$ cat src/rtl/pwm_pkg.sv
// rtl/pwm_pkg.sv - shared constants, FSM encoding and midscale helper for the sine PWM sequencer
package pwm_pkg;

  localparam int  R_DEF     = 6;
  localparam int  N_DEF     = 2000;
  localparam int  STEPS_DEF = 36;
  localparam real PI        = 3.14159265358979;

  typedef enum logic [1:0] {
    IDLE  = 2'd0,
    START = 2'd1,
    RUN   = 2'd2
  } state_t;

  function automatic int mid(input int r);
    return 2 ** (r - 1);
  endfunction

endpackage

$ cat src/rtl/seno_rom.sv
// rtl/seno_rom.sv - combinational one-cycle sine table, R-bit entries, midscale beyond STEPS
module seno_rom
  import pwm_pkg::*;
#(
  parameter int R     = R_DEF,
  parameter int STEPS = STEPS_DEF
) (
  input  logic [5:0]   addr,
  output logic [R-1:0] data
);

  // All 64 address slots are filled so out-of-range addresses fall out as midscale.
  function automatic logic [64*R-1:0] build_table();
    logic [64*R-1:0] t;
    real             v;
    int              q;
    t = '0;
    for (int k = 0; k < 64; k++) begin
      if (k < STEPS) begin
        v = (2.0 ** R) * (0.5 + 0.5 * $sin(2.0 * PI * k / STEPS));
        q = $rtoi(v + 0.5);
        if (q < 0) q = 0;
        if (q > 2 ** R - 1) q = 2 ** R - 1;
      end else begin
        q = mid(R);
      end
      t[k*R +: R] = R'(q);
    end
    return t;
  endfunction

  localparam logic [64*R-1:0] TABLE = build_table();

  assign data = TABLE[addr*R +: R];

endmodule

$ cat src/rtl/pwm_seno_secuenciador.sv
// rtl/pwm_seno_secuenciador.sv - steps a sine duty table every N PWM periods with a valid strobe
module pwm_seno_secuenciador
  import pwm_pkg::*;
#(
  parameter int R     = R_DEF,
  parameter int N     = N_DEF,
  parameter int STEPS = STEPS_DEF
) (
  input  logic         clk,
  input  logic         rst,
  input  logic         en,
  input  logic         period_tick,
  input  logic [5:0]   stride,
  output logic [R-1:0] duty,
  output logic         duty_valid,
  output logic [5:0]   idx,
  output logic         cycle_done
);

  localparam int             NW     = (N > 1) ? $clog2(N) : 1;
  localparam logic [NW-1:0]  N_LAST = NW'(N - 1);
  localparam logic [R-1:0]   MID    = R'(mid(R));
  localparam logic [6:0]     STEPS7 = 7'(STEPS);

  state_t        state;
  logic [NW-1:0] n;
  logic [6:0]    s_eff;
  logic [6:0]    sum;
  logic          wrap;
  logic [5:0]    next_idx;
  logic [5:0]    rom_addr;
  logic [R-1:0]  rom_data;

  always_comb begin
    s_eff = {1'b0, stride};
    if (stride == 6'd0)
      s_eff = 7'd1;
    else if ({1'b0, stride} >= STEPS7)
      s_eff = STEPS7 - 7'd1;
    sum      = {1'b0, idx} + s_eff;
    wrap     = (sum >= STEPS7);
    next_idx = wrap ? 6'(sum - STEPS7) : sum[5:0];
    // START loads entry 0; RUN looks up the index the next step will land on.
    rom_addr = (state == RUN) ? next_idx : 6'd0;
  end

  seno_rom #(
    .R     (R),
    .STEPS (STEPS)
  ) u_rom (
    .addr (rom_addr),
    .data (rom_data)
  );

  always_ff @(posedge clk) begin
    if (rst) begin
      state      <= IDLE;
      idx        <= '0;
      n          <= '0;
      duty       <= MID;
      duty_valid <= 1'b0;
      cycle_done <= 1'b0;
    end else begin
      duty_valid <= 1'b0;
      cycle_done <= 1'b0;
      case (state)
        IDLE: begin
          if (en) state <= START;
        end
        START, RUN: begin
          // Dropping en parks the output at midscale and beats any coincident tick.
          if (!en) begin
            state      <= IDLE;
            duty       <= MID;
            duty_valid <= 1'b1;
            n          <= '0;
          end else if (state == START) begin
            state      <= RUN;
            idx        <= '0;
            n          <= '0;
            duty       <= rom_data;
            duty_valid <= 1'b1;
          end else if (period_tick) begin
            if (n == N_LAST) begin
              n          <= '0;
              idx        <= next_idx;
              duty       <= rom_data;
              duty_valid <= 1'b1;
              cycle_done <= wrap;
            end else begin
              n <= n + 1'b1;
            end
          end
        end
        default: state <= IDLE;
      endcase
    end
  end

endmodule

$ cat config.mk
export PLATFORM = ihp-sg13g2
export DESIGN_NAME = pwm_seno_secuenciador
export DESIGN_NICKNAME = d
export VERILOG_FILES = /design/src/rtl/pwm_pkg.sv /design/src/rtl/seno_rom.sv /design/src/rtl/pwm_seno_secuenciador.sv
export SDC_FILE = /design/constraint.sdc
export NUM_CORES = 1
export LEC_CHECK = 0
export BUFFER_PORTS_ARGS = -buffer_cell sg13g2_buf_2
export CORE_MARGIN = 17
export CORE_UTILIZATION = 50
export CTS_BUF_LIST = sg13g2_buf_16
export CTS_CLUSTER_DIAMETER = 30
export DETAILED_ROUTE_END_ITERATION = 12
export HOLD_SLACK_MARGIN = 0.03
export PLACE_DENSITY_LB_ADDON = 0.12
export SETUP_SLACK_MARGIN = 0.3
export SLEW_MARGIN = 20
export SYNTH_ARGS = -nofsm -noshare
export SYNTH_HDL_FRONTEND = slang
export SYNTH_SLANG_ARGS = --single-unit
$ cat constraint.sdc
create_clock -name clk -period 3.4 [get_ports clk]
set_input_delay 0.85 -clock clk [delete_from_list [all_inputs] [get_ports clk]]
set_output_delay 0.85 -clock clk [all_outputs]
set_load 0.05 [all_outputs]
==> summary.txt, run 1 <==
Detailed routing
  – Avg WL per Cell: 23.5 um
  – Vias per Instance: 6.71
  – Post-DRT Antenna Nets: 0
  – First-pass DRT Iterations: 5
  – Vias: 3,582
  – Initial DRC count: 320
  – Remaining DRCs: 0
  – Total Routed Length: 12.5 mm

STA
  – Final TNS setup: 0 ns
  – Post-route minimum period: 2.98 ns
  – Setup ws final: 0.415 ns
  – Number of max-fanout violations in the final report: 0
  – Fin Hold WS: 0.309 ns
  – # setup viols final: 0
  – Max Clock Freq: 0.335 GHz
  – Worst-Margin Slew: 0.534 ns
  – Period utilisation layout: 87.8%
  – Hold Fails Final Rpt: 0
  – Slew Limit Fails: 0
  – Skew final: 0.00367 ns
  – RSZ-0062 raised after global routing: yes
  – Relative slew slack: 78.7%

Worst setup path
  – RR Startpoint: idx[1]
  – Worst EP required: 3.41 ns
  – Critical-path cell list: buf_2 -> or3_2 -> a22oi_1 -> a221oi_1 -> or4_2 -> a21oi_2 -> mux2_1 -> or2_1 -> a221oi_1 -> buf_1 -> o21ai_1 -> or4_1 -> nand4_1
  – Worst-case reg-to-reg path depth: 13
  – Setup CP Type: input port to flip-flop
  – CP startpoint kind: input port
  – Crit path max fanout: 7
  – Crit-path slowest cell: or4_2
  – CP peak stage delay: 0.30 ns
  – R2r endpoint: duty[2]
  – Worst Path Arrival: 3.00 ns
  – R2r setup slk: 1.06 ns
  – Crit end category: flip-flop
  – Top cell by count, worst path: a221oi_1

Logic synthesis
  – Number of synthesized register bits: 27
  – Syn Std Cell Area: 0.00607 mm^2
  – Yosys cell types: 43
  – Register area share after synthesis: 21.8%
  – Yosys warnings: 1
  – Syn Area/Cell: 12.6 um^2
  – Post-synthesis cell count: 483

Worst hold path
  – Worst hold path type: flip-flop to flip-flop
  – WHS Path Cells: 1
  – Hold wc startpoint: state[1]
  – WHS Endpoint: state[0]

Global routing
  – Total grt overflow: 0
  – Initial antenna violation count: 0
  – Vias in the first global route: 3,427
  – Largest net degree at the start of global routing: 9
  – Total GRT Usage: 8.18%
  – First-pass GRT wire length: 20.7 mm

Placement
  – Placement Setup Slack: 0.235 ns
  – Post-DP Area: 0.00601 mm^2
  – Detailed Place HPWL: 10.1 mm
  – Gp weighted congestion: 0.484
  – I/O Buffers: 23

Status
  – Outcome: complete, no violations

CTS
  – Sink Count: 27
  – CTS Buf Count: 5
  – Clock Latency Late Sink: 0.14 ns
  – Longest Clk Path Bufs: 2
  – Clock root cell: buf_16
  – Hold-fix buffers at CTS: 0
  – H-tree depth: 2
  – CTS tree: built
  – Clock slew at reported path FFs: 0.03 ns

Finish
  – Layout Nets: 545
  – Area of the multi-input gates: 0.00397 mm^2
  – Reg area: 0.00132 mm^2
  – P&R area growth vs syn: 3.88%
  – Share of cells above drive strength 1: 10.3%
  – Antenna diode count: 0
  – Filler instances: 701
  – Post-route cell area: 0.00631 mm^2

Floorplan
  – Ports: 24
  – Tap Count: 0
  – Initial core utilization: 52.2%
  – Chip Width: 144 um
  – Cell Rows: 28
  – Die area: 0.0208 mm^2
  – Core footprint: 0.0116 mm^2
  – Chip height: 144 um

Run
  – Max-cap violations: 0

Power
  – Pwr Density: 139 mW/mm^2
  – Leakage power: 354 nW
  – Peak VDD IR: 3500 uV
metal layers:
metal | track usage, % | up-vias | routed length (um)
Metal5 | 0 | - | 0
Metal4 | 0.0219 | 0 | 622
Metal3 | 13.1 | 144 | 5680
Metal2 | 20.5 | 1623 | 6250
Metal1 | - | 1815 | -
flip-flops by register name, indices dropped and copies added, names as in the netlist:
signal      count
cycle_done      1
duty_valid      1
duty            6
n              11
idx             6
state           2
area by class of cell:
type / count / share of cell area (%)
Tie cell: 27 / 3.11
Inverter: 11 / 1.01
Multi-Input combinational cell: 398 / 63.0
Sequential cell: 27 / 21.0
Clock buffer: 5 / 3.59
Clock inverter: 1 / 0.0863
Timing Repair Buffer: 65 / 8.28
stage by stage:
step	util (%)	total power, W	cells
global route	54.2	0.000908	534
finish	54.2	0.000877	534
CTS	53.6	0.000878	528
global placement	51.7	0.000563	522
floorplan	-	0.000551	509
detailed placement	51.7	0.000564	522
Yosys cell counts, drive strengths merged:
library cell	instances	area (um^2)
nand2	62	457
nor2	48	356
buf	46	724
a21oi	44	415
o21ai	39	354
dfrbpq	27	1320
nand3	23	209
nor3	23	216
a221oi	21	305
a21o	17	216
nand4	15	163
and2	12	109
nor2b	12	116
xnor2	12	174
a22oi	11	119
inv	11	63.5
nand2b	10	96.2
or2	9	85.3
xor2	8	116
and3	7	88.9
nor4	7	98.0
or3	7	90.7
or4	6	88.9
mux2	3	56.2
and4	1	14.5
nand3b	1	12.7
tiehi	1	7.26
power breakdown:
part / internal, W / total (W) / switching, W
clock: 0.000215 / 0.000312 / 0.0000964
sequential: 0.000433 / 0.000434 / 0.00000149
combinational: 0.0000443 / 0.000131 / 0.0000869
total: 0.000692 / 0.000877 / 0.000185
worst max path at each step:
stage                         start  endpoint  slack, ns
final                     stride[4]   duty[1]       0.42
after detailed placement  stride[3]   duty[1]       0.24
after global routing      stride[4]   duty[1]       0.29
after global placement    stride[4]   duty[2]       0.29
after floorplan           stride[4]   duty[0]       0.59
after CTS                 stride[3]   duty[1]       0.38
cell families after synthesis:
| family | count (synthesis) | synth area share [%] |
|---|---|---|
| flip-flops | 27 | 21.8 |
| other | 1 | 0.119 |
| AO/OA/AOI/OAI | 132 | 23.2 |
| XOR/XNOR | 20 | 4.78 |
| multiplexers | 3 | 0.926 |
| AND/OR/NAND/NOR | 243 | 36.2 |
| buffers and inverters | 57 | 13.0 |
cell usage in the layout (no fill, tap or decap), types with 17 or more instances in the layout:
cell type / instances
nand3_1: 23
o21ai_1: 39
nand2_1: 60
nor2_1: 46
buf_1: 37
tiehi: 27
buf_2: 28
a21o_1: 17
nor3_1: 22
a221oi_1: 21
a21oi_1: 40
dfrbpq_1: 27
timing repair:
item / 4_1_cts / 5_1_grt
setup endpoints to repair: 0 / 6
resized for setup: 0 / 5
setup buffers: 0 / 6
worst max-delay path, delay by kind of cell:
family	cells	cell delay (ns)
simple gates	5	0.86
compound gates	5	0.82
buf+inv	2	0.26
mux	1	0.21
(Power assumes the default switching activity.)
==> inputs of run 2 (changes only) <==
Settings changed: CORE_UTILIZATION 50 to 45.
Clock period 3.4 ns to 3.25 ns, I/O delays scaled along.
==> run 2 against run 1 <==
Against the previous run:
- combinational power grew 11%
- final area grew 2.3%
- setup slack lost 0.017 ns
- sequential share of layout area shrank 0.48 points
- flip-flop and latch count is the same
- global-route usage shrank 0.28 points
- sequential power grew 4.6%
- register-to-register slack lost 0.16 ns
- clock skew shrank 0.00096 ns
- critical path depth grew 1
- first-iteration DRC count shrank 25%
==> summary.txt, run 2 (synthesis gave the netlist of run 1 again) <==
Status
  – Outcome: complete, no violations

Finish
  – P&R area growth vs syn: 6.30%
  – Antenna diode count: 0
  – Biggest register: n
  – Most common cell after layout, fill and taps aside: nand2_1
  – Biggest regs: n: 11 flops, duty: 6 flops, idx: 6 flops
  – Share of cells above drive strength 1: 11.0%
  – Max FFs per register: 11
  – Layout Nets: 564
  – Most frequent cells in the layout: nand2_1, buf_1, nor2_1, a21oi_1, o21ai_1

STA
  – # setup viols final: 0
  – Skew final: 0.00270 ns
  – Worst-Margin Slew: 0.536 ns
  – Slew Limit Fails: 0
  – RSZ-0062 raised after global routing: no
  – Setup ws final: 0.399 ns
  – Final TNS setup: 0 ns
  – Period utilisation layout: 87.7%
  – Relative slew slack: 78.6%
  – Post-route minimum period: 2.85 ns
  – Number of max-fanout violations in the final report: 0
  – Hold Fails Final Rpt: 0
  – Max Clock Freq: 0.351 GHz

Global routing
  – First-pass GRT wire length: 21.1 mm
  – Total grt overflow: 0
  – Largest net degree at the start of global routing: 9
  – Vias in the first global route: 3,467
  – Total GRT Usage: 7.90%
  – Initial antenna violation count: 0

Worst setup path
  – Critical-path cell list: buf_2 -> or3_2 -> a22oi_1 -> buf_2 -> a221oi_1 -> or4_2 -> a21oi_2 -> mux2_1 -> or2_1 -> a221oi_1 -> buf_1 -> o21ai_1 -> or4_1 -> nand4_1
  – CP startpoint kind: input port
  – Crit path max fanout: 7
  – R2r setup slk: 0.90 ns
  – R2r endpoint: duty[1]
  – Crit-path slowest cell: or4_2
  – Worst-case reg-to-reg path depth: 14
  – RR Startpoint: idx[3]
  – CP bufs+invs: 3
  – Crit. Startpoint: stride[4]
  – CP peak stage delay: 0.32 ns
  – Crit path max-delay family: simple AND/OR/NAND/NOR gates
  – Crit end category: flip-flop
  – Crit path capture: duty[1]
  – Setup CP Type: input port to flip-flop
  – CP Depth: 14
  – Worst Path Arrival: 2.86 ns
  – Worst EP required: 3.26 ns

Placement
  – Gp weighted congestion: 0.485
  – Placement Setup Slack: 0.172 ns
  – Detailed Place HPWL: 10.3 mm
  – I/O Buffers: 23

Power
  – Leakage power: 431 nW
  – Pwr Density: 144 mW/mm^2
  – Peak VDD IR: 3100 uV

Floorplan
  – Tap Count: 0
  – Core footprint: 0.0131 mm^2
  – Chip Width: 150 um
  – Chip height: 150 um
  – Ports: 24
  – Initial core utilization: 46.3%
  – Die area: 0.0226 mm^2
  – Cell Rows: 30

CTS
  – Clock Latency Late Sink: 0.14 ns
  – Longest Clk Path Bufs: 2
  – H-tree depth: 2
  – CTS tree: built
  – Sink Count: 27
  – Clock root cell: buf_16
  – Hold-fix buffers at CTS: 0
  – Clock slew at reported path FFs: 0.02 ns
  – CTS Buf Count: 5

Detailed routing
  – Total Routed Length: 13.0 mm
  – Vias per Instance: 6.48
  – Remaining DRCs: 0
  – Initial DRC count: 241
  – Metal2 wire length: 6.58 mm
  – Vias: 3,581
  – Wire length on Metal3: 5.97 mm
  – Metal4 wire length: 487 um
  – First-pass DRT Iterations: 4
  – Post-DRT Antenna Nets: 0
  – Avg WL per Cell: 23.6 um

Run
  – Max-cap violations: 0

Worst hold path
  – Worst hold path type: flip-flop to flip-flop
run 2: changes by cell type in the layout (fill, tap and decap cells not counted), sizes merged:
cell / before / now
buf: 70 / 89
run 2: cell type report:
class / instances / area [um^2]
multi-input combinational: 398 / 3970
sequential: 27 / 1320
timing repair buffer: 84 / 675
inverter: 11 / 63.5
fill: 847 / 6660
clock buffer: 5 / 227
clock inverter: 1 / 5.44
tie: 27 / 196
run 2: per-layer routing:
layer	up-vias	share of wire [%]	track usage [%]
Metal1	1849	-	-
Metal5	-	0	0
Metal3	109	46	12.8
Metal2	1623	50	19.5
Metal4	0	3.7	0
run 2: power by group:
part | internal (W) | switching (W) | total (W)
combinational | 0.0000529 | 0.0000934 | 0.000146
clock | 0.000225 | 0.000102 | 0.000327
sequential | 0.000453 | 0.00000155 | 0.000454
run 2: what timing repair did:
| action | 4_1_cts | 5_1_grt |
|---|---|---|
| resized for setup | 0 | 8 |
| setup buffers | 0 | 18 |
| endpoints found under the setup margin | 0 | 7 |
run 2: worst min path at each step:
stage,from,end,slack (ns),cells after the start
after floorplan,state[1],state[0],0.28,1
after global placement,duty[5],duty[5],0.29,2
after detailed placement,duty[5],duty[5],0.30,2
after CTS,duty[5],duty[5],0.31,2
after global routing,duty[4],duty[4],0.32,2
final,duty[5],duty[5],0.30,2
run 2: worst reg2reg max path: stages, from the launching register on:
cell      delay (ns)
dfrbpq_1        0.27
buf_1           0.21
inv_1           0.14
mux2_2          0.17
a221oi_1        0.15
buf_2           0.12
nor4_2          0.05
a21oi_2         0.16
mux2_1          0.21
or2_1           0.12
a221oi_1        0.23
buf_1           0.14
o21ai_1         0.05
or4_1           0.17
nand4_1         0.05
run 2: metrics by stage:
stage,std cells,instance area [um^2],utilization (%),power (W),hold slack (ns)
4_1_cts,535,6300,48.0,0.000927,0.306
5_1_grt,553,6460,49.2,0.000962,0.322
6_report,553,6460,49.2,0.000928,0.302
3_5_place_dp,529,6070,46.3,0.000595,0.300
3_3_place_gp,529,6070,46.3,0.000594,0.292
2_1_floorplan,509,6260,-,0.000577,0.281
==> inputs of run 3 (changes only) <==
--- a/config.mk
+++ b/config.mk
@@ -14,4 +14,5 @@
 export HOLD_SLACK_MARGIN = 0.03
 export PLACE_DENSITY_LB_ADDON = 0.12
+export RECOVER_POWER = 100
 export SETUP_SLACK_MARGIN = 0.3
 export SLEW_MARGIN = 20
==> constraint.sdc (replaced) <==
create_clock -name clk -period 3.25 [get_ports clk]
set_input_delay 0.1625 -clock clk [delete_from_list [all_inputs] [get_ports clk]]
set_output_delay 0.1625 -clock clk [all_outputs]
set_load 0.05 [all_outputs]
==> run 3 against run 2 <==
Against the previous run:
- final area shrank 4.4%
- critical path depth shrank 2
- count of clock-buffer cells in the layout is the same
- global-route usage shrank 0.13 points
- highest routed layer unchanged
==> summary.txt, run 3 (synthesis gave the netlist of run 1 again) <==
Status
  – Outcome: complete, no violations

Floorplan
  – Die area: 0.0226 mm^2
  – Tap Count: 0
  – Cell Rows: 30
  – Chip Width: 150 um
  – Initial core utilization: 46.3%
  – Core footprint: 0.0131 mm^2
  – Ports: 24
  – Chip height: 150 um

Placement
  – Post-DP Area: 0.00600 mm^2
  – I/O Buffers: 23
  – Detailed Place HPWL: 10.0 mm
  – Gp weighted congestion: 0.496

Worst hold path
  – Worst hold path type: input port to flip-flop
  – WHS Path Cells: 3

STA
  – Period utilisation layout: 82.6%
  – Slew Limit Fails: 0
  – RSZ-0062 raised after global routing: no
  – Worst-Margin Slew: 0.514 ns
  – Final TNS setup: 0 ns
  – Post-route minimum period: 2.68 ns
  – # setup viols final: 0
  – Hold Fails Final Rpt: 0
  – Max Clock Freq: 0.372 GHz
  – Relative slew slack: 79.5%
  – Skew final: 0.00263 ns
  – Number of max-fanout violations in the final report: 0

Finish
  – P&R area growth vs syn: 1.67%
  – Post-route cell area: 0.00618 mm^2
  – Area of the multi-input gates: 0.00393 mm^2
  – Reg area: 0.00132 mm^2
  – Most frequent cells in the layout: nand2_1, buf_1, nor2_1, a21oi_1, o21ai_1
  – Share of cells above drive strength 1: 5.12%
  – Antenna diode count: 0
  – Layout Nets: 538
  – Filler instances: 870
  – Most common cell after layout, fill and taps aside: nand2_1
  – Biggest register: n
  – Biggest regs: n: 11 flops, duty: 6 flops, idx: 6 flops
  – Max FFs per register: 11

Power
  – Internal: 0.000722 W
  – Sw Ratio: 20.7%
  – Leakage power: 445 nW
  – Pwr Density: 147 mW/mm^2
  – Psw: 0.000188 W
  – Peak VDD IR: 2340 uV
  – Clk pwr share: 35.4%
  – Combinational group share of total power: 14.7%
  – Sequential power share: 49.9%

CTS
  – Sink Count: 27
  – Clock Latency Late Sink: 0.14 ns
  – Hold-fix buffers at CTS: 0
  – Clock root cell: buf_16
  – Post_cts resized: 0
  – Longest Clk Path Bufs: 2
  – CTS Buf Count: 5
  – Post-CTS Setup Bufs: 0
  – CTS tree: built
  – H-tree depth: 2
  – Clock slew at reported path FFs: 0.02 ns

Global routing
  – Total GRT Usage: 7.77%
  – Total grt overflow: 0
  – Largest net degree at the start of global routing: 9
  – First-pass GRT wire length: 20.6 mm
  – Vias in the first global route: 3,468
  – Initial antenna violation count: 0

Worst setup path
  – Setup CP Type: flip-flop to flip-flop
  – CP startpoint kind: flip-flop
  – Crit path max fanout: 7
  – Worst-case reg-to-reg path depth: 12
  – Worst EP required: 3.25 ns
  – Worst Path Arrival: 2.69 ns
  – Crit end category: flip-flop

Detailed routing
  – Total Routed Length: 12.5 mm
  – Vias: 3,493
  – Post-DRT Antenna Nets: 0
  – Remaining DRCs: 0
  – Avg WL per Cell: 23.7 um
  – Initial DRC count: 325
  – Vias per Instance: 6.63
  – First-pass DRT Iterations: 4

Run
  – Max-cap violations: 0
## run 3: cell types whose count changed in the layout (fill, tap and decap cells not counted), sizes merged
cell,before,now
buf,89,63
## run 3: worst paths after layout
kind	startpoint	end	slack, ns
max reg2reg	idx[1]	duty[0]	0.57
max	idx[1]	duty[0]	0.57
min	en	state[1]	0.25
min reg2reg	state[1]	state[0]	0.30
## run 3: layout make-up
| cell class | instances | share of cell area, % |
|---|---|---|
| multi-input cells | 398 | 63.6 |
| inverters | 11 | 1.03 |
| clock buffers | 5 | 3.67 |
| tie cells | 27 | 3.17 |
| repair buffers | 58 | 7.02 |
| clock inverters | 1 | 0.0881 |
| flip-flops and latches | 27 | 21.4 |
## run 3: power groups by stage
stage | clock (W) | combinational, W | sequential [W]
4_1_cts | 0.000333 | 0.000132 | 0.000454
3_3_place_gp | 0 | 0.000132 | 0.000458
2_1_floorplan | 0 | 0.000118 | 0.000459
6_report | 0.000323 | 0.000134 | 0.000454
3_5_place_dp | 0 | 0.000132 | 0.000458
5_1_grt | 0.000345 | 0.000148 | 0.000454
## run 3: layer usage
| layer | routed length [um] | up-vias | global-route usage, % |
|---|---|---|---|
| Metal1 | - | 1795 | - |
| Metal2 | 5940 | 1600 | 18.3 |
| Metal3 | 5970 | 98 | 13.2 |
| Metal4 | 588 | 0 | 0.143 |
| Metal5 | 0 | - | 0 |
## run 3: critical path, stage by stage (launching register included)
cell	delay (ns)
dfrbpq_1	0.25
buf_1	0.17
nor2b_1	0.15
a21oi_1	0.19
a22oi_1	0.26
nor4_1	0.13
a21oi_1	0.27
mux2_1	0.24
or2_1	0.13
a221oi_1	0.31
and2_1	0.18
nand4_1	0.15
o21ai_1	0.11
## run 3: metrics by stage
| step | hold slack [ns] | power [W] | worst slack, ns | std cells | utilization, % |
|---|---|---|---|---|---|
| after floorplan | 0.281 | 0.000577 | 1.03 | 509 | - |
| after global placement | 0.292 | 0.000590 | 0.629 | 521 | 45.8 |
| after global routing | 0.263 | 0.000948 | 0.366 | 527 | 47.1 |
| final | 0.254 | 0.000911 | 0.565 | 527 | 47.1 |
| after detailed placement | 0.291 | 0.000590 | 0.628 | 521 | 45.8 |
| after CTS | 0.206 | 0.000919 | 0.611 | 527 | 47.5 |
